--- src/rtl/oc_dummy_runner_pkg.sv ---
// Shared definitions for the dummy-logic run controller.
// Holds the FSM state encoding and the register-block id used by a future CSR wrapper.
package oc_dummy_runner_pkg;

    typedef enum logic [1:0] {
        IDLE  = 2'd0,
        RUN   = 2'd1,
        DRAIN = 2'd2,
        DONE  = 2'd3
    } dummy_runner_state_e;

    localparam logic [15:0] CsrIdDummyRunner = 16'h0d52;

endpackage

--- src/rtl/oclib_dummy_accum.sv ---
// One dummy-datapath channel: run-token delay line, stimulus counter and output accumulator.
// The token travels ControlPipeStages to the stimulus register, then DatapathLatency more to the accumulator.
module oclib_dummy_accum #(
    parameter int Index             = 0,
    parameter int DatapathWidth     = 32,
    parameter int DatapathLatency   = 8,
    parameter int ControlPipeStages = 5,
    parameter int SumWidth          = 32
) (
    input  logic                     clock,
    input  logic                     reset,
    input  logic                     start,
    input  logic                     run,
    input  logic                     chan_en,
    input  logic [DatapathWidth-1:0] dummy_out,
    output logic [DatapathWidth-1:0] dummy_in,
    output logic [SumWidth-1:0]      sum
);

    localparam int TokDepth = ControlPipeStages + DatapathLatency;

    logic                     en_q;
    logic                     tok_in;
    logic [TokDepth:0]        tok_all;
    logic [DatapathWidth-1:0] stim_k;

    // Plain flops so the placer can spread the fanout instead of packing into shift-register primitives.
    (* dont_touch = "true" *) logic [TokDepth:1] tok_q;

    assign tok_in  = run && en_q;
    assign tok_all = {tok_q, tok_in};

    always_ff @(posedge clock) begin
        if (reset) begin
            tok_q    <= '0;
            en_q     <= 1'b0;
            stim_k   <= '0;
            dummy_in <= '0;
            sum      <= '0;
        end else begin
            tok_q <= tok_all[TokDepth-1:0];
            if (start) begin
                en_q   <= chan_en;
                stim_k <= '0;
                sum    <= '0;
                if (!chan_en) begin
                    dummy_in <= DatapathWidth'(Index);
                end
            end else begin
                // Stimulus register is the last control stage; the token lands on it together with its value.
                if (tok_all[ControlPipeStages-1]) begin
                    dummy_in <= DatapathWidth'(Index) + stim_k;
                    stim_k   <= stim_k + DatapathWidth'(1);
                end
                if (tok_all[TokDepth]) begin
                    sum <= sum + SumWidth'(dummy_out);
                end
            end
        end
    end

endmodule

--- src/rtl/oc_dummy_runner.sv ---
// Run controller for dummy-logic timing tests: sequences runs in prescaled chunks and
// collects per-channel sums, which stay frozen after the run until the next one starts.
//
// state | meaning
// IDLE  | waiting for go; results from the last run still visible
// RUN   | tokens issued every cycle to enabled channels, prescale/chunk counting
// DRAIN | no new tokens; in-flight samples still being accumulated
// DONE  | results and sigPass stable; go=0 returns to IDLE
module oc_dummy_runner
    import oc_dummy_runner_pkg::*;
#(
    parameter int DatapathCount     = 4,
    parameter int DatapathWidth     = 32,
    parameter int DatapathLatency   = 8,
    parameter int ControlPipeStages = 5,
    parameter int PrescaleBits      = 16,
    parameter int ChunkBits         = 32,
    parameter int SumWidth          = 32
) (
    input  logic                                   clock,
    input  logic                                   reset,
    input  logic                                   go,
    input  logic                                   continuous,
    input  logic [ChunkBits-1:0]                   testChunks,
    input  logic [DatapathCount-1:0]               channelEnable,
    input  logic [SumWidth-1:0]                    expectedSig,
    output logic [DatapathCount*DatapathWidth-1:0] dummyIn,
    input  logic [DatapathCount*DatapathWidth-1:0] dummyOut,
    output logic                                   busy,
    output logic                                   done,
    output logic                                   aborted,
    output logic                                   sigPass,
    output logic [ChunkBits-1:0]                   chunk,
    output logic [DatapathCount*SumWidth-1:0]      dummySum
);

    localparam int DrainCycles = ControlPipeStages + DatapathLatency;
    localparam int DrainBits   = $clog2(DrainCycles + 1);

    dummy_runner_state_e     state, state_next;
    logic [PrescaleBits-1:0] prescale;
    logic [ChunkBits-1:0]    chunk_q;
    logic [ChunkBits-1:0]    last_chunk;
    logic                    cont_q;
    logic                    aborted_q;
    logic                    sig_pass_q;
    logic [DrainBits-1:0]    drain_cnt;
    logic [SumWidth-1:0]     sig_xor;
    logic                    start;
    logic                    run;
    logic                    fixed_done;
    logic                    run_exit;
    logic                    drain_end;

    assign start      = (state == IDLE) && go;
    assign run        = (state == RUN);
    assign fixed_done = run && !cont_q && (prescale == '1) && (chunk_q == last_chunk);
    assign run_exit   = run && (fixed_done || !go);
    assign drain_end  = (state == DRAIN) && (drain_cnt == '0);

    always_ff @(posedge clock) begin
        if (reset) begin
            state <= IDLE;
        end else begin
            state <= state_next;
        end
    end

    always_comb begin
        state_next = state;
        unique case (state)
            IDLE:    if (go)         state_next = RUN;
            RUN:     if (run_exit)   state_next = DRAIN;
            DRAIN:   if (drain_end)  state_next = DONE;
            DONE:    if (!go)        state_next = IDLE;
            default:                 state_next = IDLE;
        endcase
    end

    always_ff @(posedge clock) begin
        if (reset) begin
            prescale   <= '0;
            chunk_q    <= '0;
            last_chunk <= '0;
            cont_q     <= 1'b0;
            aborted_q  <= 1'b0;
            sig_pass_q <= 1'b0;
            drain_cnt  <= '0;
        end else begin
            if (start) begin
                cont_q     <= continuous;
                last_chunk <= (testChunks == '0) ? '0 : testChunks - ChunkBits'(1);
                prescale   <= '0;
                chunk_q    <= '0;
                aborted_q  <= 1'b0;
                sig_pass_q <= 1'b0;
            end
            if (run) begin
                prescale <= prescale + PrescaleBits'(1);
                if ((prescale == '1) && (chunk_q != '1)) begin
                    chunk_q <= chunk_q + ChunkBits'(1);
                end
            end
            // Early go drop only counts as an abort when the run had a defined length.
            if (run_exit) begin
                drain_cnt <= DrainBits'(DrainCycles);
                if (!fixed_done && !cont_q) begin
                    aborted_q <= 1'b1;
                end
            end else if ((state == DRAIN) && (drain_cnt != '0)) begin
                drain_cnt <= drain_cnt - DrainBits'(1);
            end
            if (drain_end) begin
                sig_pass_q <= (sig_xor == expectedSig);
            end
        end
    end

    always_comb begin
        sig_xor = '0;
        for (int i = 0; i < DatapathCount; i++) begin
            sig_xor = sig_xor ^ dummySum[i*SumWidth +: SumWidth];
        end
    end

    for (genvar i = 0; i < DatapathCount; i++) begin : g_chan
        oclib_dummy_accum #(
            .Index             (i),
            .DatapathWidth     (DatapathWidth),
            .DatapathLatency   (DatapathLatency),
            .ControlPipeStages (ControlPipeStages),
            .SumWidth          (SumWidth)
        ) u_accum (
            .clock     (clock),
            .reset     (reset),
            .start     (start),
            .run       (run),
            .chan_en   (channelEnable[i]),
            .dummy_out (dummyOut[i*DatapathWidth +: DatapathWidth]),
            .dummy_in  (dummyIn[i*DatapathWidth +: DatapathWidth]),
            .sum       (dummySum[i*SumWidth +: SumWidth])
        );
    end

    assign busy    = (state == RUN) || (state == DRAIN);
    assign done    = (state == DONE);
    assign aborted = aborted_q;
    assign sigPass = sig_pass_q;
    assign chunk   = chunk_q;

endmodule

--- config.mk ---
export PLATFORM = asap7
export DESIGN_NAME = oc_dummy_runner
export DESIGN_NICKNAME = d
export VERILOG_FILES = /design/src/rtl/oc_dummy_runner_pkg.sv /design/src/rtl/oclib_dummy_accum.sv /design/src/rtl/oc_dummy_runner.sv
export SDC_FILE = /design/constraint.sdc
export NUM_CORES = 1
export LEC_CHECK = 0
export BUFFER_PORTS_ARGS = -buffer_cell BUFx4_ASAP7_75t_R
export CORE_MARGIN = 1.5
export CORE_UTILIZATION = 50
export CORNER = TC
export CTS_BUF_LIST = BUFx2_ASAP7_75t_R
export DETAILED_ROUTE_END_ITERATION = 10
export PLACE_DENSITY = 0.75
export SLEW_MARGIN = 0
export SYNTH_ARGS = -nofsm -noshare
export SYNTH_HDL_FRONTEND = slang
export SYNTH_HIERARCHICAL = 1
export SYNTH_MINIMUM_KEEP_SIZE = 0
export SYNTH_SLANG_ARGS = --single-unit
--- constraint.sdc ---
# times in ps, capacitances in fF
create_clock -name clock -period 720 [get_ports clock]
set_clock_uncertainty 5 [all_clocks]
set_input_delay 108 -clock clock [delete_from_list [all_inputs] [get_ports clock]]
set_output_delay 108 -clock clock [all_outputs]
set_load 1 [all_outputs]
* After elaboration in Yosys (flattened, before gate mapping)
Cells that the tools add are included.
Word-level totals: flip-flop bits (word level) 529
Cells by class: bitwise logic cells 3, reductions and logical operators 36, $add $sub $neg 14, eq/ne operators 15, multiplexer cells 30
Operators by type and width (number):
- 32-bit two-way mux | 16
- 32-bit by 1-bit adder with 32-bit output, second input constant | 4
- 32-bit adder | 4
- 32-bit XOR | 3
- 2-bit by 32-bit adder with 32-bit output, first input constant | 2
- 32-bit equality test | 2
- 1-bit by 32-bit adder with 32-bit output, first input constant | 1
- 32-bit zero test | 1
- 16-bit two-way mux | 2
- 32-bit inequality test, second input constant | 1
- 32-bit by 1-bit subtractor with 32-bit output, second input constant | 1
- 16-bit by 1-bit adder with 16-bit output, second input constant | 1
- 16-bit equality test, second input constant | 1
- 2-bit inequality test, second input constant | 8
- 2-bit nonzero test | 7
- 1-bit logical AND | 13
- 2-bit two-way mux | 4
- 4-bit two-way mux | 2
- 2-bit case mux with 4 select lines | 1
- 2-bit AND reduction | 4
- 1-bit two-way mux | 5
- 2-bit equality test, second input constant | 2
- 4-bit zero test | 1
- 4-bit AND reduction | 1
- 7 further kinds | 11

* Depth between registers and ports, before layout
Gate-level depths: netlist (run 1).
depth after elaboration 8, mapped depth 14

* Modules after synthesis
The synthesis (run 1) kept the hierarchy.
Modules (own cells, without submodules):
- oclib_dummy_accum at g_chan[2].u_accum | area each 106.434 um^2, cells an instance 859, instances 1, sequential area each 32.076 um^2
- oclib_dummy_accum at g_chan[3].u_accum | area each 105.588 um^2, cells an instance 858, instances 1, sequential area each 32.076 um^2
- oclib_dummy_accum at g_chan[1].u_accum | area each 103.022 um^2, cells an instance 821, instances 1, sequential area each 32.076 um^2
- oclib_dummy_accum at g_chan[0].u_accum | area each 99.654 um^2, cells an instance 787, instances 1, sequential area each 32.076 um^2
- oc_dummy_runner | area each 97.788 um^2, cells an instance 735, instances 1, sequential area each 25.952 um^2

* Worst setup path after synthesis (run 1)
No wires, ideal clock.
path kind register to register, start register g_chan[1].u_accum.stim_k[1], end register g_chan[1].u_accum.stim_k[31], data arrival time 529.3 ps, path buffers 2, required time 697.6 ps, library setup time 17.4 ps, slack 168.3 ps, cell stages (with the launch flop) 12, clock period less this slack 551.7 ps, cell sequence DFFHQNx1 OR5x1 OR5x1 BUFx3 OR4x1 BUFx3 OR4x1 OR3x1 OR5x1 OR4x1 XOR2x2 AND2x2
On the way: cells in the longest elaborated chain, start to end 1
Ends and longest elaborated chain:
- start: declaration | RTL line oclib_dummy_accum.sv:25 | logic [DatapathWidth-1:0] stim_k;
- start signal: assignment | RTL line oclib_dummy_accum.sv:53 | stim_k <= stim_k + DatapathWidth'(1);
- 1-bit by 32-bit adder with 32-bit output | RTL line oclib_dummy_accum.sv:53
No other way between the ends. A chain may end at the register's enable or synchronous reset.

* Worst setup path in the final report (run 1)
start register g_chan[1].u_accum.stim_k[0], end register g_chan[1].u_accum.stim_k[31]
The elaborated chain is that of the path after synthesis.

==> metrics.md, run 1 <==
| Metric | Value |
|---|---|
| Critical path, cell by cell | OR5x1, OR5x1, OR4x1, OR4x1, OR3x1, OR5x1, OR4x1, XOR2x2, AND2x2 |
| M4 wire length | 1.67 mm |
| Worst-path fanout max | 8 |
| Post-synth ARST share | 0 |
| DR iter-0 viols | 867 |
| Initial cell density of the core | 0.503 |
| LEAKAGE | 0.581 uW |
| Most frequent cells in the layout | DFFHQNx1 (526), BUFx4 (491), INVx1 (398) |
| Clk slew on worst S/H paths | 27 ps |
| First-pass GRT wire length | 19.6 mm |
| Slowest cell on the critical path | DFFHQNx1 |
| Fin cells | 4873 |
| Post-Synthesis Net Count | 4264 |
| Ratio of final minimum period to clock period | 0.819 |
| H-Tree Depth | 3 |
| IO Pins | 492 |
| Endpoint, Worst Hold | g_chan[0].u_accum/sum[0] |
| Worst reg-to-reg setup slack | 130 ps |
| CP required | 829 ps |
| DRT Pass-1 Iters | 4 |
| M3 wire length | 6.15 mm |
| Post-route antenna net violation count | 0 |
| Port Buffers | 491 |
| Max-cap violations | 0 |
| Multi-input combinational cell area | 327 um2 |
| TritonCTS Sinks | 529 |
| Largest family of logic cells by synthesized area | simple AND/OR/NAND/NOR gates |
| Area occupied by registers | 154 um2 |
| Relative slew slack | 0.225 |
| Worst skew pair latency | 130 ps |
| Post-synthesis sequential area ratio | 0.301 |
| Min-delay worst type | in -> reg |
| Reg2Reg Depth | 9 |
| Most common cell after layout, fill and taps aside | DFFHQNx1 |
| GR Overflow Total | 0 |
| Xor and xnor area share after synthesis | 0.133 |
| PwrDens | 2820 nW/um2 |
| Worst-margin pin slew | 248 ps |
| TritonCTS buffer count | 97 |
| Post-synthesis compound-gate area fraction | 0.211 |
| Fillers | 5396 |
| Slew Limit Fails | 0 |
| RSZ-0062 raised after global routing | no |
| # setup viols final | 0 |
| Post-DP Area | 560 um2 |
| Hold Path Depth | 3 |
| Routed WL per cell | 2.75 um |
| Finished Cell Area | 573 um2 |
| Crit path launch type | flip-flop |
| Total GRT Usage | 0.126 |
| Crit path DAT | 699 ps |
| Clock buffer depth | 3 |
| Final Hold Viols | 0 |
| Area share of fa/ha/maj cells after synthesis | 0.0136 |
| P&R area growth vs syn | 11.7% |
| VDD IR max | 1.53 mV |
| M2 wire length | 4.91 mm |
| Endpoint class of the critical path | flip-flop |
| Via count of the routed design | 38900 |
| Share of layout cells above drive strength 1 | 0.421 |
| Synth warn | 52 |
| Largest net degree at the start of global routing | 67 |
| CTS tree | done |
| Max Used Layer | M6 |
| Mean Syn Cell Area | 0.126 um2 |
| Post-synthesis simple-gate area fraction | 0.281 |
| Post-Route WL | 13.4 mm |
| Final min period | 590 ps |
| Vias/cell | 7.98 |
| Cell area after synthesis | 512 um2 |
| Status | complete, no violations |
| Post-Synthesis Cells | 4060 |
| Setup TNS | 0 ps |
| Hold Crit Start | dummyOut[0] |
| Fmax | 1700 MHz |
| Reg-to-Reg Start | g_chan[1].u_accum/stim_k[0] |
| Synth Register Bits | 529 |
| Core ar. | 1020 um2 |
| Clock Tree Root | BUFx2 |
| R2r endpoint | g_chan[1].u_accum/stim_k[31] |
| Vias in the first global route | 35000 |
| Hold_ws | 18.5 ps |
| WS Path Type | reg -> reg |
| DIE AREA | 1230 um2 |
| Distinct cells, synth | 48 |
| Die span in x | 35.0 um |
| Top FF cell, synth | DFFHQNx1 |
| GPL Wtd Cong | 0.606 |
| Post-CTS sizing | 0 |
| Worst path max stage delay | 78 ps |
| Nets@finish | 4717 |
| Ant diodes | 0 |
| Inst Count DP | 4702 |
| Num rows | 118 |
| Die Span Y | 35.0 um |
| Hpwl dp | 10.6 mm |
| # DRC | 0 |
power by group:
part / total, uW / internal (uW) / switching [uW]
sequential: 877 / 872 / 5.30
clock: 530 / 191 / 339
combinational: 206 / 95.6 / 110
total: 1610 / 1160 / 455
critical path, delay by kind of cell, from the launching register on:
kind                      cells  cell delay (ps)
xor gates and xnor gates      1               36
DFF                           1               78
and+or+nand+nor               8              454
cell families (layout without fill, tap and decap cells):
logic type / Yosys count / after routing
adders and majority gates: 51 / 51
and+or+nand+nor: 1584 / 1584
xor gates and xnor gates: 426 / 426
AOI/OAI and AO/OA: 901 / 901
DFF: 529 / 529
buffers and inverters: 569 / 1086
repair_timing:
action,CTS,global route
endpoints found under the hold margin,2,6
endpoints found under the setup margin,0,0
hold buffers,2,6
setup buffers,0,0
worst max-delay path by stage:
stage,endpoint,cells after the start,startpoint
3_3_place_gp,g_chan[1].u_accum/stim_k[31],9,g_chan[1].u_accum/stim_k[0]
6_report,g_chan[1].u_accum/stim_k[31],9,g_chan[1].u_accum/stim_k[0]
5_1_grt,g_chan[1].u_accum/dummy_in[31],9,g_chan[1].u_accum/stim_k[0]
3_5_place_dp,g_chan[1].u_accum/stim_k[31],9,g_chan[1].u_accum/stim_k[0]
4_1_cts,g_chan[1].u_accum/dummy_in[31],9,g_chan[1].u_accum/stim_k[0]
2_1_floorplan,g_chan[1].u_accum/stim_k[31],11,g_chan[1].u_accum/stim_k[1]
synth_stat cells (all sizes together) (119+ instances only):
master | number | share of area
DFFHQN | 529 | 0.30
OR3 | 250 | 0.043
AO21 | 176 | 0.030
OAI21 | 169 | 0.038
OR2 | 154 | 0.026
INV | 399 | 0.034
AND3 | 279 | 0.048
NOR2 | 135 | 0.023
XOR2 | 119 | 0.037
XNOR2 | 307 | 0.096
BUF | 170 | 0.026
NAND2 | 188 | 0.032
AND2 | 373 | 0.064
state kept, by name, summed over array words and instances (netlist names), 2 cells and up:
signal and cells:
chunk 32, drain_cnt 4, g_chan.u_accum/dummy_in 128, g_chan.u_accum/en_q 4, g_chan.u_accum/stim_k 128, g_chan.u_accum/sum 128
g_chan.u_accum/tok_q 52, last_chunk 32, prescale 16, state 2
per-layer routing:
metal / up-vias / GRT usage
M7: - / 0
M3: 2329 / 0.243
M2: 21100 / 0.282
M4: 445 / 0.0500
M1: 15000 / -
M5: 12 / 0.0417
M6: 0 / 0
metrics by stage:
step / utilization / power, uW / setup WS (ps)
after floorplan: - / 1060 / 168
after global placement: 0.550 / 1120 / 138
after detailed placement: 0.550 / 1120 / 134
after CTS: 0.562 / 1620 / 129
after global routing: 0.562 / 1660 / 114
final: 0.562 / 1610 / 130
final cells by class:
type | count | area share
Clock buffer | 130 | 0.0166
Multi-Input combinational cell | 2962 | 0.572
Clock inverter | 33 | 0.00367
Sequential cell | 529 | 0.269
Tap cell | 296 | 0.0151
Timing Repair Buffer | 524 | 0.0927
Inverter | 399 | 0.0305
Note: power is estimated with default switching activity, not from simulation.
==> run 2, diff against run 1 <==
Settings changed: PLACE_DENSITY 0.75 to 0.78.
Clock period 720 ps to 501 ps, I/O delays scaled along.
==> run 2 against run 1 <==
Hold slack lost 0.10 ps. Final area grew 4.5%. Highest routed layer unchanged. Power grew 47%. Final cell count grew 7.0%. Worst setup slack lost 120 ps. Combinational power grew 68%. Sequential share of layout area shrank 1.2 points. Clock power grew 43%. Largest cell class unchanged. Sequential power grew 44%. Routed wire length grew 4.3%. Critical path type unchanged.
==> metrics.md, run 2 (synthesized netlist as in run 1, its figures left out) <==
| Metric | Value |
|---|---|
| Vias in the first global route | 36300 (was 35000) |
| LEAKAGE | 0.611 uW (was 0.581 uW) |
| Worst-path fanout max | 8 (unchanged) |
| Clk slew on worst S/H paths | 27 ps (about the same) |
| Switch share | 0.282 (about the same) |
| TritonCTS Sinks | 529 (unchanged) |
| DIE AREA | 1230 um2 (unchanged) |
| CTS tree | done (unchanged) |
| Worst path max stage delay | 72 ps (was 78 ps) |
| Ratio of final minimum period to clock period | 0.977 (was 0.819) |
| Num rows | 118 (unchanged) |
| Routed WL per cell | 2.68 um (was 2.75 um) |
| Multi-input combinational cell area | 328 um2 (was 327 um2) |
| Core ar. | 1020 um2 (unchanged) |
| Crit path DAT | 598 ps (was 699 ps) |
| Crit path launch type | flip-flop (unchanged) |
| H-Tree Depth | 3 (unchanged) |
| Ant diodes | 0 (unchanged) |
| Top Registers | g_chan.u_accum/dummy_in (128), g_chan.u_accum/stim_k (128), g_chan.u_accum/sum (128) (unchanged) |
| Max-cap violations | 0 (unchanged) |
| P&R area growth vs syn | 16.8% (was 11.7%) |
| Nets@finish | 5061 (was 4717) |
| Largest net degree at the start of global routing | 69 (was 67) |
| Via count of the routed design | 41200 (was 38900) |
| Sequential share of power | 0.533 (was 0.544) |
| Hpwl dp | 10.8 mm (was 10.6 mm) |
| Initial cell density of the core | 0.503 (unchanged) |
| Most common cell after layout, fill and taps aside | DFFHQNx1 (unchanged) |
| # setup viols final | 0 (unchanged) |
| Hold_ws | 18.4 ps (was 18.5 ps) |
| Die span in x | 35.0 um (unchanged) |
| Slowest cell on the critical path | OR5x2 (was DFFHQNx1) |
| Port Buffers | 491 (unchanged) |
| IO Pins | 492 (unchanged) |
| Power Internal | 1700 uW (was 1160 uW) |
| Power Total | 2370 uW (was 1610 uW) |
| Post-route antenna net violation count | 0 (unchanged) |
| Logic pwr share | 0.147 (was 0.128) |
| CP delay by family, top | simple AND/OR/NAND/NOR gates (unchanged) |
| Worst-margin pin slew | 223 ps (was 248 ps) |
| # DRC | 0 (unchanged) |
| Inst Count DP | 4745 (was 4702) |
| WS Path Type | reg -> reg (unchanged) |
| Area occupied by registers | 154 um2 (about the same) |
| Slew Limit Fails | 0 (unchanged) |
| Worst skew pair latency | 130 ps (about the same) |
| First-pass GRT wire length | 20.4 mm (was 19.6 mm) |
| Most frequent cells in the layout | DFFHQNx1 (525), BUFx4 (491), BUFx2 (441) (was DFFHQNx1 (526), BUFx4 (491), INVx1 (398)) |
| CP required | 609 ps (was 829 ps) |
| GPL Wtd Cong | 0.615 (was 0.606) |
| Die Span Y | 35.0 um (unchanged) |
| Fmax | 2040 MHz (was 1700 MHz) |
| Status | complete, no violations (unchanged) |
| Crit path setup slack, layout | 11.5 ps (was 130 ps) |
| Sw power | 668 uW (was 455 uW) |
| PwrDens | 3950 nW/um2 (was 2820 nW/um2) |
| Share of layout cells above drive strength 1 | 0.462 (was 0.421) |
| Clock Tree Root | BUFx2 (unchanged) |
| Final Hold Viols | 0 (unchanged) |
| Vias/cell | 7.89 (was 7.98) |
| DRT Pass-1 Iters | 4 (unchanged) |
| Fillers | 5163 (was 5396) |
| CP most frequent cell | OR4x1 |
| Min-delay worst type | in -> reg (unchanged) |
| Post-Route WL | 14.0 mm (was 13.4 mm) |
| Endpoint class of the critical path | flip-flop (unchanged) |
| RSZ-0062 raised after global routing | no (unchanged) |
| TritonCTS buffer count | 95 (was 97) |
| Final min period | 489 ps (was 590 ps) |
| Fin cells | 5214 (was 4873) |
| Clock buffer depth | 3 (unchanged) |
| Place WS | 16.1 ps (was 134 ps) |
| Critical path, cell by cell | OR5x1, OR2x2, OR5x2, OR4x1, OR4x1, OR4x1, OR3x1, XOR2x2, AND2x4 (was OR5x1, OR5x1, OR4x1, OR4x1, OR3x1, OR5x1, OR4x1, XOR2x2, AND2x2) |
| Total GRT Usage | 0.131 (was 0.126) |
| Crit path buffers/inverters | 0 (unchanged) |
| GR Overflow Total | 0 (unchanged) |
| VDD IR max | 1.92 mV (was 1.53 mV) |
| DR iter-0 viols | 848 (was 867) |
| Relative slew slack | 0.302 (was 0.225) |
| Clock power share | 0.321 (was 0.329) |
run 2: changes by cell type in the layout (fill, tap and decap cells not counted), moves of 6 or more:
cell and change:
BUFx6f +6, BUFx2 +303, BUFx3 +38, INVx2 -6
run 2: path summary, 6_finish.rpt:
| path | endpoint | slack, ps | cells after the start | start |
|---|---|---|---|---|
| worst max-delay path | g_chan[0].u_accum/stim_k[31] | 12 | 9 | g_chan[0].u_accum/tok_q[4] |
| worst min-delay path | g_chan[1].u_accum/sum[29] | 18 | 5 | dummyOut[61] |
| worst max register to register | g_chan[0].u_accum/stim_k[31] | 12 | 9 | g_chan[0].u_accum/tok_q[4] |
| worst min register to register | g_chan[3].u_accum/tok_q[7] | 34 | 1 | g_chan[3].u_accum/tok_q[6] |
run 2: power by group through the flow:
stage | registers, uW | logic, uW | clock network [uW]
global route | 1260 | 359 | 815
CTS | 1260 | 333 | 765
global placement | 1310 | 297 | 0
detailed placement | 1310 | 298 | 0
floorplan | 1310 | 206 | 0
finish | 1260 | 347 | 759
run 2: layout make-up:
class,count,share of cell area
inverters,399,0.0292
multi-input cells,2962,0.547
clock buffers,131,0.0160
clock inverters,27,0.00292
flip-flops and latches,529,0.258
well taps,296,0.0144
repair buffers,870,0.132
run 2: through the flow:
step                setup TNS [ps]   util  area, um2
floorplan                     -106      -        512
global placement                 0  0.554        565
detailed placement               0  0.554        565
CTS                              0  0.582        593
global route                     0  0.588        599
finish                           0  0.588        599
run 2: timing repair:
item                                    4_1_cts  5_1_grt
setup buffers                                 0        1
hold buffers                                231       79
endpoints found under the setup margin        0        1
gates resized for setup                       0        1
endpoints found under the hold margin       165       78
run 2: routing by layer:
metal | wire length [um] | part of all wire | track usage
M7 | 0 | 0 | 0
M6 | 4 | 0.00029 | 0
M5 | 533 | 0.038 | 0.0336
M4 | 1790 | 0.13 | 0.0515
M3 | 6550 | 0.47 | 0.256
M2 | 5090 | 0.36 | 0.297
run 2: worst reg2reg max path: cells and delay by family (launching register included):
family,cells,stage delay [ps]
xor+xnor,1,37
flops,1,56
simple gates,8,379
==> run 3, diff against run 2 <==
Settings changed: CORE_UTILIZATION 50 to 55, PLACE_DENSITY 0.78 to 0.84.
==> run 3 against run 2 <==
Sequential share of layout area grew 0.094 points. Maximum frequency shrank 0.53%. Non-clock buffer count shrank 25. Routed wire length grew 0.16%. First-iteration DRC count grew 9.0%.
==> metrics.md, run 3 (synthesized netlist as in run 1, its figures left out) <==
| Metric | Value |
|---|---|
| Min-delay worst type | in -> reg (unchanged) |
| Area occupied by registers | 154 um2 (about the same) |
| Share of layout cells above drive strength 1 | 0.459 (was 0.462) |
| Clk slew on worst S/H paths | 25 ps (was 27 ps) |
| Die Span Y | 33.5 um (was 35.0 um) |
| DIE AREA | 1120 um2 (was 1230 um2) |
| Worst-margin pin slew | 221 ps (was 223 ps) |
| LEAKAGE | 0.609 uW (was 0.611 uW) |
| Final Hold Viols | 0 (unchanged) |
| H-Tree Depth | 3 (unchanged) |
| Post-route antenna net violation count | 0 (unchanged) |
| Vias in the first global route | 36800 (was 36300) |
| Core ar. | 923 um2 (was 1020 um2) |
| Max-cap violations | 0 (unchanged) |
| Sequential share of power | 0.533 (about the same) |
| PwrDens | 3970 nW/um2 (was 3950 nW/um2) |
| Vias/cell | 8.00 (was 7.89) |
| Multi-input combinational cell area | 328 um2 (unchanged) |
| Crit path DAT | 601 ps (was 598 ps) |
| DRT Pass-1 Iters | 4 (unchanged) |
| Most frequent cells in the layout | DFFHQNx1 (526), BUFx4 (491), BUFx2 (414) (was DFFHQNx1 (525), BUFx4 (491), BUFx2 (441)) |
| Ant diodes | 0 (unchanged) |
| # setup viols final | 0 (unchanged) |
| Number of setup buffers added after CTS | 0 (unchanged) |
| First-pass GRT wire length | 20.4 mm (about the same) |
| Sw power | 678 uW (was 668 uW) |
| Port Buffers | 491 (unchanged) |
| TritonCTS Sinks | 529 (unchanged) |
| GPL Wtd Cong | 0.626 (was 0.615) |
| Crit path launch type | flip-flop (unchanged) |
| Status | complete, no violations (unchanged) |
| Worst skew pair latency | 130 ps (about the same) |
| Core Util, Final | 0.646 (was 0.588) |
| Num rows | 112 (was 118) |
| CTS tree | done (unchanged) |
| Clock buffer depth | 3 (unchanged) |
| P&R area growth vs syn | 16.3% (was 16.8%) |
| Clock Tree Root | BUFx2 (unchanged) |
| Largest net degree at the start of global routing | 69 (unchanged) |
| Finished Cell Area | 596 um2 (was 599 um2) |
| GR Overflow Total | 0 (unchanged) |
| Switch share | 0.286 (was 0.282) |
| TritonCTS buffer count | 94 (was 95) |
| Power Internal | 1690 uW (was 1700 uW) |
| Post-DP Area | 564 um2 (was 565 um2) |
| Hpwl dp | 10.6 mm (was 10.8 mm) |
| Fillers | 4634 (was 5163) |
| Ratio of final minimum period to clock period | 0.982 (was 0.977) |
| Via count of the routed design | 41400 (was 41200) |
| Logic pwr share | 0.145 (was 0.147) |
| Hold_ws | 17.1 ps (was 18.4 ps) |
| Worst-path fanout max | 8 (unchanged) |
| Top Registers | g_chan.u_accum/dummy_in (128), g_chan.u_accum/stim_k (128), g_chan.u_accum/sum (128) (unchanged) |
| IO Pins | 492 (unchanged) |
| VDD IR max | 1.78 mV (was 1.92 mV) |
| Endpoint class of the critical path | flip-flop (unchanged) |
| Routed WL per cell | 2.70 um (was 2.68 um) |
| RSZ-0062 raised after global routing | no (unchanged) |
| DR iter-0 viols | 924 (was 848) |
| Final min period | 492 ps (was 489 ps) |
| Most common cell after layout, fill and taps aside | DFFHQNx1 (unchanged) |
| Relative slew slack | 0.309 (was 0.302) |
| Nets@finish | 5035 (was 5061) |
| Post-Route WL | 14.0 mm (about the same) |
| Slew Limit Fails | 0 (unchanged) |
| CP required | 610 ps (was 609 ps) |
| # DRC | 0 (unchanged) |
| Initial cell density of the core | 0.555 (was 0.503) |
| Clock power share | 0.322 (was 0.321) |
| Die span in x | 33.5 um (was 35.0 um) |
| Total GRT Usage | 0.143 (was 0.131) |
| WS Path Type | reg -> reg (unchanged) |
| Fmax | 2030 MHz (was 2040 MHz) |
## run 3: changes by cell type in the layout (fill, tap and decap cells not counted), sizes merged
cell  before  now
BUF     1001  970
INV      426  436
## run 3: final timing paths
path / from / endpoint / slack, ps / depth (start not counted)
worst min register to register: g_chan[0].u_accum/tok_q[6] / g_chan[0].u_accum/tok_q[7] / 35 / 1
worst max-delay path: g_chan[0].u_accum/stim_k[3] / g_chan[0].u_accum/stim_k[31] / 9 / 9
worst min-delay path: dummyOut[30] / g_chan[0].u_accum/sum[30] / 17 / 6
worst max register to register: g_chan[0].u_accum/stim_k[3] / g_chan[0].u_accum/stim_k[31] / 9 / 9
## run 3: routing by layer
layer | track usage | up-vias | share of wire | routed length (um)
M7 | 0 | - | 0 | 0
M6 | 0.000823 | 0 | 0.0016 | 22
M5 | 0.0375 | 20 | 0.037 | 522
M4 | 0.0633 | 477 | 0.15 | 2040
M3 | 0.282 | 3139 | 0.48 | 6670
M2 | 0.314 | 22100 | 0.34 | 4740
M1 | - | 15600 | - | -
## run 3: layout make-up
class,instances,share of cell area
inverters,399,0.0293
well taps,281,0.0137
repair buffers,845,0.130
flip-flops and latches,529,0.259
clock buffers,125,0.0153
multi-input cells,2962,0.549
clock inverters,37,0.00394
## run 3: power by group through the flow
stage	Sequential, uW	Clock (uW)	Combinational [uW]
finish	1260	762	344
global route	1260	814	355
CTS	1260	763	329
detailed placement	1320	0	297
global placement	1310	0	295
floorplan	1310	0	206
## run 3: timing repair
action,4_1_cts,5_1_grt
setup endpoints to repair,0,1
endpoints found under the hold margin,170,70
gates resized for setup,0,1
hold buffers,217,72
## run 3: stage by stage
stage,total power [uW],std cells,TNS [ps],setup WS [ps]
after floorplan,1520,4060,-106,-40.3
after global placement,1610,4727,0,21.5
after detailed placement,1610,4727,0,16.0
after CTS,2350,5106,0,12.2
after global routing,2430,5178,0,3.23
final,2370,5178,0,8.94
## run 3: worst max-delay path: stages, from the launching register on
cell,delay [ps]
DFFHQNx1,56
OR5x1,62
OR2x2,37
OR5x2,72
OR4x1,48
OR4x1,51
OR4x1,52
OR3x1,38
XOR2x2,37
AND2x4,18
